**src/rtl/multicycle_control.sv**
```systemverilog
// Main control FSM for the 64-bit multicycle core.
// Moore state machine plus combinational ALU and immediate decoders.
module multicycle_control (
  input  logic       clk,
  input  logic       rst_n,
  input  logic [6:0] opcode,
  input  logic [2:0] funct3,
  input  logic       funct7b5,
  input  logic       zero,
  input  logic       mem_ready,
  output logic       PCWrite,
  output logic       AdrSrc,
  output logic       MemWrite,
  output logic       IRWrite,
  output logic       Regwrite,
  output logic [1:0] ResultSrc,
  output logic [1:0] ALUSrcA,
  output logic [1:0] ALUSrcB,
  output logic [2:0] ALUControl,
  output logic [1:0] ImmSrc,
  output logic       illegal,
  output logic [3:0] state
);

  localparam logic [3:0] S_FETCH    = 4'd0;
  localparam logic [3:0] S_DECODE   = 4'd1;
  localparam logic [3:0] S_MEMADR   = 4'd2;
  localparam logic [3:0] S_MEMREAD  = 4'd3;
  localparam logic [3:0] S_MEMWB    = 4'd4;
  localparam logic [3:0] S_MEMWRITE = 4'd5;
  localparam logic [3:0] S_EXECUTER = 4'd6;
  localparam logic [3:0] S_ALUWB    = 4'd7;
  localparam logic [3:0] S_EXECUTEI = 4'd8;
  localparam logic [3:0] S_JAL      = 4'd9;
  localparam logic [3:0] S_BEQ      = 4'd10;

  logic [3:0] state_q;
  logic [3:0] state_d;

  logic is_ld;
  logic is_st;
  logic is_r;
  logic is_i;
  logic is_jal;
  logic is_beq;
  logic legal;

  logic       pc_update;
  logic       branch;
  logic       ir_write;
  logic       mem_write;
  logic       reg_write;
  logic [1:0] alu_op;

  assign is_ld  = (opcode == 7'b0000011);
  assign is_st  = (opcode == 7'b0100011);
  assign is_r   = (opcode == 7'b0110011);
  assign is_i   = (opcode == 7'b0010011);
  assign is_jal = (opcode == 7'b1101111);
  assign is_beq = (opcode == 7'b1100011);
  assign legal  = is_ld | is_st | is_r | is_i | is_jal | is_beq;

  assign state = state_q;

  always_ff @(posedge clk or negedge rst_n) begin
    if (!rst_n) state_q <= S_FETCH;
    else        state_q <= state_d;
  end

  always_comb begin
    state_d = S_FETCH;
    case (state_q)
      S_FETCH:    state_d = mem_ready ? S_DECODE : S_FETCH;
      S_DECODE: begin
        unique case (1'b1)
          is_ld, is_st: state_d = S_MEMADR;
          is_r:         state_d = S_EXECUTER;
          is_i:         state_d = S_EXECUTEI;
          is_jal:       state_d = S_JAL;
          is_beq:       state_d = S_BEQ;
          default:      state_d = S_FETCH;
        endcase
      end
      S_MEMADR:   state_d = opcode[5] ? S_MEMWRITE : S_MEMREAD;
      S_MEMREAD:  state_d = mem_ready ? S_MEMWB : S_MEMREAD;
      S_MEMWRITE: state_d = mem_ready ? S_FETCH : S_MEMWRITE;
      S_MEMWB:    state_d = S_FETCH;
      S_EXECUTER: state_d = S_ALUWB;
      S_EXECUTEI: state_d = S_ALUWB;
      S_ALUWB:    state_d = S_FETCH;
      S_JAL:      state_d = S_ALUWB;
      S_BEQ:      state_d = S_FETCH;
      default:    state_d = S_FETCH;
    endcase
  end

  always_comb begin
    pc_update = 1'b0;
    branch    = 1'b0;
    ir_write  = 1'b0;
    mem_write = 1'b0;
    reg_write = 1'b0;
    alu_op    = 2'b00;
    AdrSrc    = 1'b0;
    ResultSrc = 2'b00;
    ALUSrcA   = 2'b00;
    ALUSrcB   = 2'b00;
    case (state_q)
      S_FETCH: begin
        ir_write  = mem_ready;
        pc_update = mem_ready;
        ALUSrcB   = 2'b10;
        ResultSrc = 2'b10;
      end
      S_DECODE: begin
        ALUSrcA = 2'b01;
        ALUSrcB = 2'b01;
      end
      S_MEMADR: begin
        ALUSrcA = 2'b10;
        ALUSrcB = 2'b01;
      end
      S_MEMREAD:  AdrSrc = 1'b1;
      S_MEMWRITE: begin
        AdrSrc    = 1'b1;
        mem_write = 1'b1;
      end
      S_MEMWB: begin
        ResultSrc = 2'b01;
        reg_write = 1'b1;
      end
      S_EXECUTER: begin
        ALUSrcA = 2'b10;
        alu_op  = 2'b10;
      end
      S_EXECUTEI: begin
        ALUSrcA = 2'b10;
        ALUSrcB = 2'b01;
        alu_op  = 2'b10;
      end
      S_ALUWB:    reg_write = 1'b1;
      S_JAL: begin
        ALUSrcA   = 2'b01;
        ALUSrcB   = 2'b10;
        pc_update = 1'b1;
      end
      S_BEQ: begin
        ALUSrcA = 2'b10;
        alu_op  = 2'b01;
        branch  = 1'b1;
      end
      default: ;
    endcase
  end

  // Write enables are gated by rst_n so nothing fires while reset is held.
  assign PCWrite  = rst_n & (pc_update | (branch & zero));
  assign IRWrite  = rst_n & ir_write;
  assign MemWrite = rst_n & mem_write;
  assign Regwrite = rst_n & reg_write;
  assign illegal  = rst_n & (state_q == S_DECODE) & ~legal;

  always_comb begin
    ALUControl = 3'b000;
    case (alu_op)
      2'b01: ALUControl = 3'b001;
      2'b10: begin
        case (funct3)
          3'b000:  ALUControl = (opcode[5] & funct7b5) ? 3'b001 : 3'b000;
          3'b010:  ALUControl = 3'b101;
          3'b110:  ALUControl = 3'b011;
          3'b111:  ALUControl = 3'b010;
          default: ALUControl = 3'b000;
        endcase
      end
      default: ALUControl = 3'b000;
    endcase
  end

  always_comb begin
    ImmSrc = 2'b00;
    unique case (1'b1)
      is_st:   ImmSrc = 2'b01;
      is_beq:  ImmSrc = 2'b10;
      is_jal:  ImmSrc = 2'b11;
      default: ImmSrc = 2'b00;
    endcase
  end

endmodule

```
**config.mk**
```make
export PLATFORM = asap7
export DESIGN_NAME = multicycle_control
export DESIGN_NICKNAME = d
export VERILOG_FILES = /design/src/rtl/multicycle_control.sv
export SDC_FILE = /design/constraint.sdc
export NUM_CORES = 1
export LEC_CHECK = 0
export BUFFER_PORTS_ARGS = -buffer_cell BUFx3_ASAP7_75t_R
export CORE_UTILIZATION = 46
export CORNER = BC
export CTS_CLUSTER_SIZE = 28
export DETAILED_ROUTE_END_ITERATION = 16
export GPL_TIMING_DRIVEN = 0
export PLACE_DENSITY = 0.8
export SLEW_MARGIN = 30
export SYNTH_ARGS = -nofsm -noshare
export SYNTH_HDL_FRONTEND = slang
export SYNTH_SLANG_ARGS = --single-unit
```
**constraint.sdc**
```tcl
# times in ps, capacitances in fF
create_clock -name clk -period 210 [get_ports clk]
set_input_delay 10.5 -clock clk [delete_from_list [all_inputs] [get_ports clk]]
set_output_delay 10.5 -clock clk [all_outputs]
set_load 2 [all_outputs]
```
Yosys cells after proc, flatten, opt, wreduce, memory -nomap -nowiden
Index checks and enable logic that the tools add are counted.

cells by class
  add/sub/neg operators = 0
  $mul = 0
  divide/modulo/power cells = 0
  $lt $le $gt $ge = 0
  eq/ne operators = 21
  shifts and indexed selects = 0
  mux-type cells = 20
  bitwise gates (word level) = 15
  reduce and logical (&&, ||, !) cells = 11

operator list
  cell                number
  $pmux 4 s6          1
  $pmux 4 s5          1
  $eq 4x3->1 const B  4
  $pmux 2 s2          4
  $eq 7x6->1 const B  2
  $eq 7x7->1 const B  2
  $eq 4x4->1 const B  3
  $pmux 3 s4          1
  $reduce_or 2->1     6
  $mux 3              3
  $and 1x1->1         8
  $eq 4x2->1 const B  2
  $eq 7x2->1 const B  1
  $eq 7x5->1 const B  1
  $mux 1              7
  $eq 3x3->1 const B  2
  $or 1x1->1          6
  $pmux 2 s3          1
  $pmux 3 s2          1
  $reduce_or 3->1     2
  $eq 4x1->1 const B  1
  $logic_not 4->1     1
  $reduce_or 4->1     1
  $eq 3x2->1 const B  1
  other kinds (5)     5

word-level totals
  register bits after elaboration = 4
  latch bits = 0
  RAM bits = 0
  ROM bits = 0
  input port bits = 15
  output and inout port bits = 21
  memories kept = 0

Depth between registers and ports, before layout
Gate-level depths: netlist of run 1.

  word-level depth = 8
  mapped depth = 5
  gate-level depth less buffers = 4

Worst setup path after synthesis of run 1
Ideal clock, no wire load.

  kind = register -> register
  start point = reg state_q[0] (netlist: state[0])
  end point = reg state_q[2] (netlist: state[2])
  setup time = 14.5 ps
  arrival time = 145.4 ps
  setup slack = 50.1 ps
  cell stages (with the launch flop) = 5
  clock period less this slack = 159.9 ps
  cell sequence = DFFASRHQNx1 -> INVx5 -> AND4x2 -> AND5x1 -> OR3x2

on the way
  longest elaborated chain between the ends = 3

ends and longest elaborated chain
  element                                          RTL line  source
  start, declared                                  37        logic [3:0] state_q;
  start signal, assigned                           67        else state_q <= state_d;
  $eq 4x4->1 / $eq 4x3->1 (equally long branches)  72        case (state_q)
  $reduce_or 3->1 (no line)                        n/a
  $pmux 4 s6 *                                     72
  via state_d[2]                                   38        logic [3:0] state_d;

Mark *: on every way through the listed nets, which the timed path passes. The rest lies on a longest branch.

Worst setup path after layout of run 1
  start point = reg state_q[3] (netlist: state[3])
  end point = out ALUControl[0]

on the way
  longest elaborated chain between the ends = 5

ends and longest elaborated chain
  element                                          RTL line  source
  $eq 4x4->1 / $eq 4x3->1 (equally long branches)  108       case (state_q)
  $reduce_or 2->1 (no line)                        n/a
  $pmux 2 s2 *                                     108
  $eq 2x2->1 / $eq 2x1->1 (equally long branches)  165       case (alu_op)
  $pmux 3 s2 *                                     165
  end, declared                                    19        output logic [2:0] ALUControl,

Every way passes the cells marked *; elsewhere a longest branch is shown, timed or not.

==> results of run 1 <==
-- power by group through the flow --
stage / clock [mW] / combinational (mW) / sequential (mW)
3_3_place_gp: 0 / 0.159 / 0.0328
5_1_grt: 0.0304 / 0.167 / 0.0329
2_1_floorplan: 0 / 0.105 / 0.0322
4_1_cts: 0.0295 / 0.162 / 0.0325
6_report: 0.0292 / 0.161 / 0.0327
3_5_place_dp: 0 / 0.160 / 0.0328
-- logic make-up (layout without fill, tap and decap cells) --
| logic type | count (synthesis) | in the layout | share of synthesized area, % |
|---|---|---|---|
| compound gates | 19 | 19 | 21.97 |
| xor+xnor | 2 | 2 | 3.503 |
| simple gates | 41 | 41 | 42.83 |
| buf+inv | 18 | 58 | 13.22 |
| other cells | 1 | 4 | 0.4777 |
| flops | 4 | 4 | 16.56 |
| fa+ha+maj | 1 | 1 | 1.433 |
-- final cells by class --
class | instances | area [µm²] | area share, %
tap | 32 | 0.9331 | 6.838
buffer | 5 | 0.5249 | 3.846
sequential | 4 | 1.516 | 11.11
inverter | 13 | 0.6853 | 5.021
timing repair buffer | 37 | 3.208 | 23.50
tie | 4 | 0.1750 | 1.282
multi-input combinational | 63 | 6.386 | 46.79
clock buffer | 3 | 0.2187 | 1.603
-- per-stage QoR --
step	std cells	hold WS [ps]
6_report	161	8.109
5_1_grt	161	8.813
4_1_cts	161	7.560
3_5_place_dp	156	11.04
3_3_place_gp	156	10.92
2_1_floorplan	89	-6.404
-- cells in the mapped netlist, drive strengths merged (2+ instances only) --
| master | instances |
|---|---|
| INV | 13 |
| AND3 | 12 |
| AND2 | 8 |
| AND4 | 8 |
| AO21 | 7 |
| BUF | 5 |
| OR3 | 5 |
| DFFASRHQN | 4 |
| OA21 | 4 |
| OA211 | 3 |
| AND5 | 2 |
| AO32 | 2 |
| NOR2 | 2 |
| XOR2 | 2 |
-- critical path, cell delays in order, from the launching register on --
cell and delay (ps):
DFFASRHQNx1 49, BUFx2 28, AND3x1 18, AO21x1 20, AO221x1 23, BUFx3 14
-- cell usage in the layout (no fill, tap or decap) --
cell type,count
NOR2x1,2
INVx2,2
INVx1,9
XOR2x2,2
AO221x1,1
OR3x2,1
OA21x2,4
OR4x1,1
AO33x2,1
BUFx6f,2
BUFx3,36
OR3x1,4
AND5x1,2
AND4x2,2
NOR3x1,1
INVx3,1
AO21x1,7
INVx5,1
AND3x1,12
BUFx2,7
TIEHIx1,4
MAJx2,1
DFFASRHQNx1,4
AND4x1,6
AO32x1,2
OR5x1,1
AND2x2,8
OA211x2,3
AOI21x1,1
NAND2x1,1
-- repair_timing --
action | CTS | global route
setup buffers | 0 | 0
hold buffers | 2 | 0
hold endpoints to repair | 4 | 0
endpoints found under the setup margin | 0 | 0
-- layer usage --
| layer | vias up | share of wire (%) |
|---|---|---|
| M4 | 11 | 12 |
| M7 | - | 0 |
| M6 | 0 | 0 |
| M2 | 485 | 34 |
| M5 | 0 | 4.6 |
| M1 | 398 | - |
| M3 | 63 | 49 |
-- worst max-delay path by stage --
stage | from | endpoint | slack, ps | depth (start not counted)
floorplan | state[0]$_DFF_PN0_ | state[2]$_DFF_PN0_ | 50 | 4
global placement | state[0]$_DFF_PN0_ | state[2]$_DFF_PN0_ | 44 | 4
detailed placement | state[0]$_DFF_PN0_ | state[2]$_DFF_PN0_ | 45 | 4
CTS | state[3]$_DFF_PN0_ | ALUControl[0] | 21 | 5
global route | state[3]$_DFF_PN0_ | ALUControl[0] | 16 | 5
finish | state[3]$_DFF_PN0_ | ALUControl[0] | 21 | 5
==> flow_metrics.env, run 1 <==
export IMPL_syn_area_um2=9.156
export IMPL_path_clk_slew_ps=7
export IMPL_swShare_pct=41.41
export IMPL_stdcell_area_um2=13.65
export IMPL_setup_viol=0
export IMPL_synth_cell_types=30
export IMPL_worst_pin_slew_ps=53.93
export IMPL_num_rows=16
export IMPL_hp_class="input port to flip-flop"
export IMPL_root_buffer="BUFx2"
export IMPL_p_comb_share_pct=72.2
export IMPL_vias=957
export IMPL_r2r_start="state[0]$_DFF_PN0_"
export IMPL_cts_tree="built"
export IMPL_ys_seq_area_share_pct=16.56
export IMPL_synthCells=86
export IMPL_fin_crit_ps=189.5
export IMPL_switching_power_mw=0.09212
export IMPL_clock_sinks=4
export IMPL_endpoint_kind="output port"
export IMPL_drc=0
export IMPL_relSlewSlack_pct=83.15
export IMPL_area_delta_synth_final_pct=49.05
export IMPL_wl_m3_um=117
export IMPL_io_pins=36
export IMPL_m3_usage_pct=15.08
export IMPL_wl_m2_um=82
export IMPL_intPower_mw=0.1304
export IMPL_overflow=0
export IMPL_die_w_um=6.461
export IMPL_min_from="opcode[5]"
export IMPL_die_y_um=6.461
export IMPL_p_seq_share_pct=14.7
export IMPL_largest_reg_flops=4
export IMPL_synth_area_leaders="DFFASRHQNx1 (17%), AND3x1 (11%), AND2x2 (7.6%)"
export IMPL_synth_area_per_cell_um2=0.1065
export IMPL_tns_ps=0
export IMPL_clock_tree_buffer_depth=2
export IMPL_status="finished clean"
export IMPL_fmax_mhz=5278
export IMPL_slew_viol_final=0
export IMPL_grt_use_m2_pct=14.50
export IMPL_synthFlopType="DFFASRHQNx1"
export IMPL_place_area_um2=13.28
export IMPL_synth_top_area_share_pct=16.56
export IMPL_drtAntennaViolNets=0
export IMPL_yosysWarningCount=1
export IMPL_grtUsageTotal_pct=7.303
export IMPL_crit_fanout=10
export IMPL_dr_first_iter_drc_count=20
export IMPL_whs_endpoint="state[3]$_DFF_PN0_"
export IMPL_p_clk_share_pct=13.1
export IMPL_rrSetupSlack_ps=42
export IMPL_numCtsBuffers=3
export IMPL_via_per_inst=5.944
export IMPL_pre_cts_ws_ps=45.26
export IMPL_cellPowerDensity_nw_per_um2=16300
export IMPL_htreeDepth=1
export IMPL_power_mw=0.2225
export IMPL_worstHoldPathCells=3
export IMPL_m4WireLength_um=29
export IMPL_final_nets=146
export IMPL_core_area_um2=19.13
export IMPL_clock_latency_ps=25
export IMPL_diodes=0
export IMPL_power_leakage_nw=9.766
export IMPL_die_area_um2=41.74
export IMPL_grt_pass1_vias=928
export IMPL_rsz0062_at_grt="no"
export IMPL_cp_start_kind="flip-flop"
export IMPL_grt_max_degree=11
export IMPL_reg2reg_depth=4
export IMPL_hpwl_um=198.6
export IMPL_io_buffers=35
export IMPL_clock_skew_ps=0.7672
export IMPL_initial_core_util_pct=47.86
export IMPL_synth_seq_cells=4
export IMPL_finalHoldViolCount=0
export IMPL_cts_resized=0
export IMPL_setup_ws_ps=20.52
export IMPL_async_reset_ff_share_pct=100.0
export IMPL_gp_congestion=0.5204
export IMPL_routed_wl_um=240
export IMPL_r2r_end="state[2]$_DFF_PN0_"
export IMPL_crit_type="flip-flop to output port"
export IMPL_drv_cap=0
export IMPL_fill_cells=116
export IMPL_arrival_ps=179
export IMPL_wl_per_cell_um=1.491
export IMPL_gr_usage_m4_pct=3.500
export IMPL_drive_gt1_share_pct=55.04
export IMPL_critical_path_required_ps=200
export IMPL_yosysTopAreaCell="DFFASRHQNx1"
export IMPL_fin_crit_sh_pct=90.23
export IMPL_grt_pass1_wl_um=405
export IMPL_gr_max_usage_layer="M3"
export IMPL_final_core_utilization_pct=71.34
export IMPL_ir_drop_uv=6061
export IMPL_dr_pass1_iters=3
(Power assumes the default switching activity.)
==> inputs of run 2 (changes only) <==
- CORE_UTILIZATION: 46 -> 33
- CTS_CLUSTER_SIZE: 28 -> not set
- PLACE_DENSITY: 0.8 -> not set
==> run 2 against run 1 <==
- non-clock buffer count is the same
- flip-flop and latch count unchanged
- global-route usage shrank 1.3 points
- die area up 27%
- maximum frequency up 1.1%
- worst hold slack got worse by 0.63 ps
- clock-buffer cell count unchanged
- critical path type unchanged
==> flow_metrics.env, run 2 (synthesis results as in run 1) <==
export IMPL_status="finished clean"
export IMPL_grt_max_degree=11
export IMPL_io_pins=36
export IMPL_drtAntennaViolNets=0
export IMPL_cellPowerDensity_nw_per_um2=16090
export IMPL_power_leakage_nw=9.766
export IMPL_die_y_um=7.267
export IMPL_diodes=0
export IMPL_dr_first_iter_drc_count=22
export IMPL_arrival_ps=177
export IMPL_drc=0
export IMPL_clock_tree_buffer_depth=2
export IMPL_dp_cells=162
export IMPL_slowest_stage="DFFASRHQNx1"
export IMPL_grt_pass1_wl_um=407
export IMPL_routed_wl_um=253
export IMPL_root_buffer="BUFx2"
export IMPL_die_w_um=7.267
export IMPL_num_rows=19
export IMPL_gp_congestion=0.5027
export IMPL_relSlewSlack_pct=83.27
export IMPL_initial_core_util_pct=34.07
export IMPL_ctsHoldBuffers=2
export IMPL_fin_crit_sh_pct=89.28
export IMPL_max_stage_delay_ps=48
export IMPL_path_clk_slew_ps=6
export IMPL_slew_viol_final=0
export IMPL_layout_commonest_cell="BUFx3"
export IMPL_grt_pass1_vias=957
export IMPL_clock_skew_ps=0.7903
export IMPL_endpoint_kind="output port"
export IMPL_crit_type="flip-flop to output port"
export IMPL_hp_class="input port to flip-flop"
export IMPL_stdcell_count=167
export IMPL_rsz0062_at_grt="no"
export IMPL_numCtsBuffers=3
export IMPL_via_per_inst=6.012
export IMPL_grtUsageTotal_pct=5.961
export IMPL_fin_crit_ps=187.5
export IMPL_most_common_layout_cells="BUFx3 (36), AND3x1 (12), INVx1 (9)"
export IMPL_overflow=0
export IMPL_io_buffers=35
export IMPL_die_area_um2=52.81
export IMPL_htreeDepth=1
export IMPL_wl_per_cell_um=1.515
export IMPL_dr_pass1_iters=2
export IMPL_fmax_mhz=5334
export IMPL_drv_cap=0
export IMPL_critical_path_required_ps=200
export IMPL_setup_viol=0
export IMPL_vias=1004
export IMPL_hold_slack_ps=7.479
export IMPL_finalHoldViolCount=0
export IMPL_worst_pin_slew_ps=53.55
export IMPL_cts_tree="built"
export IMPL_crit_fanout=10
export IMPL_clock_latency_ps=25
export IMPL_drive_gt1_share_pct=55.04
export IMPL_postCtsSetupBuffers=0
export IMPL_hpwl_um=204.5
export IMPL_ir_drop_uv=5461
export IMPL_cp_cell_sequence="BUFx2, AND3x1, AO21x1, AO221x1, BUFx3"
export IMPL_largest_reg_flops=4
export IMPL_clock_sinks=4
export IMPL_area_delta_synth_final_pct=50.96
export IMPL_final_nets=146
export IMPL_tns_ps=0
export IMPL_core_area_um2=26.87
export IMPL_cts_resized=0
export IMPL_cp_start_kind="flip-flop"
[run 2: report_power, final]
part | switching, mW | internal (mW) | leakage (nW)
Sequential | 0.00778 | 0.0248 | 0.415
Clock | 0.0103 | 0.0187 | 0.130
Combinational | 0.0740 | 0.0867 | 9.22
[run 2: worst max-delay path: cells and delay by family, from the launching register on]
kind / cells / cell delay [ps]
flops: 1 / 48
simple gates: 1 / 18
compound gates: 2 / 42
buf+inv: 2 / 42
[run 2: area by class of cell]
| type | count | area [µm²] |
|---|---|---|
| clock buffer | 3 | 0.2187 |
| tie | 4 | 0.1750 |
| sequential | 4 | 1.516 |
| inverter | 13 | 0.6853 |
| fill | 170 | 13.05 |
| buffer | 5 | 0.5249 |
| tap | 38 | 1.108 |
| timing repair buffer | 37 | 3.208 |
| multi-input combinational | 63 | 6.386 |
[run 2: metal layers]
| metal | GRT usage [%] | up-vias | wire, µm |
|---|---|---|---|
| M2 | 12.06 | 523 | 92 |
| M5 | 2.159 | 0 | 10 |
| M7 | 0 | - | 0 |
| M1 | - | 398 | - |
| M4 | 2.924 | 10 | 32 |
| M6 | 0 | 0 | 0 |
| M3 | 12.02 | 73 | 116 |
[run 2: path summary, 6_finish.rpt]
kind                                     from                 end  cells past startpoint  slack, ps
max in group asynchronous               rst_n  state[0]$_DFF_PN0_                      3        190
min in group asynchronous               rst_n  state[1]$_DFF_PN0_                      3          8
setup / recovery           state[3]$_DFF_PN0_       ALUControl[0]                      5         23
setup reg to reg           state[0]$_DFF_PN0_  state[2]$_DFF_PN0_                      4         40
hold reg to reg            state[3]$_DFF_PN0_  state[3]$_DFF_PN0_                      3         70
hold / removal                      opcode[5]  state[3]$_DFF_PN0_                      3          7
[run 2: through the flow]
stage               power (mW)  setup WS (ps)  utilization [%]  cell area (µm²)
detailed placement      0.1933          42.70            50.08            13.46
floorplan               0.1373          50.10                -            9.287
finish                  0.2224          22.52            51.44            13.82
global route            0.2315          17.15            51.44            13.82
global placement        0.1931          42.87            50.08            13.46
CTS                     0.2240          21.79            51.44            13.82
==> inputs of run 3 (changes only) <==
- REMOVE_ABC_BUFFERS: not set -> 1
==> run 3 against run 2 <==
- flip-flop and latch count is the same
- first-iteration DRC count shrank 64%
- maximum frequency shrank 8.1%
- non-clock buffer count grew 5
- power grew 5.8%
- register-to-register slack gained 5 ps
- critical path depth is the same
- largest cell class unchanged
- via count shrank 3.3%
- die area is the same
==> flow_metrics.env, run 3 (synthesis results as in run 1) <==
export IMPL_drc=0
export IMPL_dr_first_iter_drc_count=8
export IMPL_most_common_layout_cells="BUFx3 (41), AND3x1 (12), INVx1 (9)"
export IMPL_htreeDepth=1
export IMPL_grt_max_degree=16
export IMPL_path_buf_inv=2
export IMPL_grtUsageTotal_pct=5.455
export IMPL_wl_m3_um=110
export IMPL_p_clk_share_pct=12.8
export IMPL_startpoint="state[2]$_DFF_PN0_"
export IMPL_core_area_um2=26.87
export IMPL_cp_top_family="flip-flops"
export IMPL_via_per_inst=5.645
export IMPL_tns_ps=0
export IMPL_cp_start_kind="flip-flop"
export IMPL_cts_tree="built"
export IMPL_crit_type="flip-flop to output port"
export IMPL_switching_power_mw=0.09467
export IMPL_fill_cells=177
export IMPL_initial_core_util_pct=34.07
export IMPL_status="finished clean"
export IMPL_gp_congestion=0.4975
export IMPL_worst_pin_slew_ps=69.65
export IMPL_rrSetupSlack_ps=45
export IMPL_hpwl_um=184.4
export IMPL_max_stage_delay_ps=67
export IMPL_vias=971
export IMPL_wl_m2_um=86
export IMPL_drtAntennaViolNets=0
export IMPL_m4WireLength_um=20
export IMPL_arrival_ps=194
export IMPL_num_rows=19
export IMPL_critical_path_required_ps=200
export IMPL_cellPowerDensity_nw_per_um2=16330
export IMPL_power_leakage_nw=10.66
export IMPL_drive_gt1_share_pct=56.72
export IMPL_p_seq_share_pct=13.0
export IMPL_relSlewSlack_pct=78.23
export IMPL_fin_crit_sh_pct=97.16
export IMPL_intPower_mw=0.1405
export IMPL_wl_per_cell_um=1.390
export IMPL_clock_tree_buffer_depth=2
export IMPL_hp_class="input port to async pin"
export IMPL_endpoint_kind="output port"
export IMPL_die_area_um2=52.81
export IMPL_ir_drop_uv=5968
export IMPL_drv_cap=0
export IMPL_io_buffers=35
export IMPL_area_delta_synth_final_pct=57.33
export IMPL_setup_viol=0
export IMPL_fin_crit_ps=204.0
export IMPL_cts_resized=0
export IMPL_crit_fanout=12
export IMPL_grt_pass1_vias=934
export IMPL_slowest_stage="DFFASRHQNx1"
export IMPL_slew_viol_final=0
export IMPL_r2r_end="state[2]$_DFF_PN0_"
export IMPL_clock_skew_ps=0.7577
export IMPL_p_comb_share_pct=74.2
export IMPL_diodes=0
export IMPL_overflow=0
export IMPL_routed_wl_um=239
export IMPL_rsz0062_at_grt="no"
export IMPL_final_nets=151
export IMPL_layout_commonest_cell="BUFx3"
export IMPL_die_w_um=7.267
export IMPL_swShare_pct=40.25
export IMPL_place_area_um2=12.93
export IMPL_grt_pass1_wl_um=368
export IMPL_io_pins=36
export IMPL_fmax_mhz=4901
export IMPL_finalHoldViolCount=0
export IMPL_r2r_start="state[0]$_DFF_PN0_"
export IMPL_cp_cell_sequence="INVx2, AND3x1, AO21x1, AND4x1, BUFx3"
export IMPL_path_clk_slew_ps=7
export IMPL_die_y_um=7.267
export IMPL_clock_sinks=4
export IMPL_clock_latency_ps=25
export IMPL_root_buffer="BUFx2"
export IMPL_reg2reg_depth=5
export IMPL_numCtsBuffers=3
export IMPL_largest_reg_flops=4
export IMPL_stdcell_area_um2=14.41
export IMPL_dr_pass1_iters=3
[run 3: changes by cell type in the layout (fill, tap and decap cells not counted)]
cell | previous run | this run
BUFx2 | 7 | 5
BUFx3 | 36 | 41
BUFx6f | 2 | 4
[run 3: how the worst max path moves through the flow]
stage,cells after the start,slack [ps],end
after floorplan,4,31,state[2]$_DFF_PN0_
after global placement,4,20,state[2]$_DFF_PN0_
after detailed placement,4,22,state[2]$_DFF_PN0_
after CTS,5,2,ALUControl[2]
after global routing,5,0.3,ALUControl[2]
final,5,6,ALUControl[2]
[run 3: metal layers]
layer | track usage [%] | up-vias | part of all wire (%)
M3 | 9.988 | 58 | 46
M7 | 0 | - | 0
M6 | 0 | 0 | 0
M4 | 1.950 | 25 | 8.4
M2 | 10.83 | 480 | 36
M5 | 4.319 | 0 | 8.8
M1 | - | 408 | -
[run 3: timing repair]
item | in CTS | in global routing
endpoints found under the setup margin | 3 | 4
setup buffers | 3 | 7
cloned | 0 | 0
hold endpoints to repair | 4 | 0
hold buffers | 2 | 0
[run 3: cell type report]
cell class              instances  area (µm²)  share of cell area (%)
clock buffers                   3      0.2187                   1.518
inverters                      13      0.6853                   4.757
multi-input cells              63       6.386                   44.33
flip-flops and latches          4       1.516                   10.53
well taps                      38       1.108                   7.692
tie cells                       4      0.1750                   1.215
repair buffers                 47       4.316                   29.96
[run 3: power by group through the flow]
stage / clock, mW / combinational [mW] / sequential, mW
after CTS: 0.0304 / 0.148 / 0.0412
after floorplan: 0 / 0.0887 / 0.0413
after global placement: 0 / 0.141 / 0.0443
final: 0.0302 / 0.174 / 0.0306
after global routing: 0.0318 / 0.181 / 0.0308
after detailed placement: 0 / 0.141 / 0.0438
[run 3: worst min-delay path: stages]
cell   delay (ps)
BUFx2          10
BUFx3          14
BUFx2          17
[run 3: metrics by stage]
stage	power, mW	setup slack [ps]	cells	hold slack (ps)	utilization, %
floorplan	0.1301	30.54	84	-6.404	-
global placement	0.1858	19.76	157	11.53	48.13
detailed placement	0.1848	22.39	157	11.28	48.13
CTS	0.2196	1.814	165	7.172	50.68
global route	0.2432	0.2513	172	7.692	53.61
finish	0.2352	5.966	172	6.756	53.61
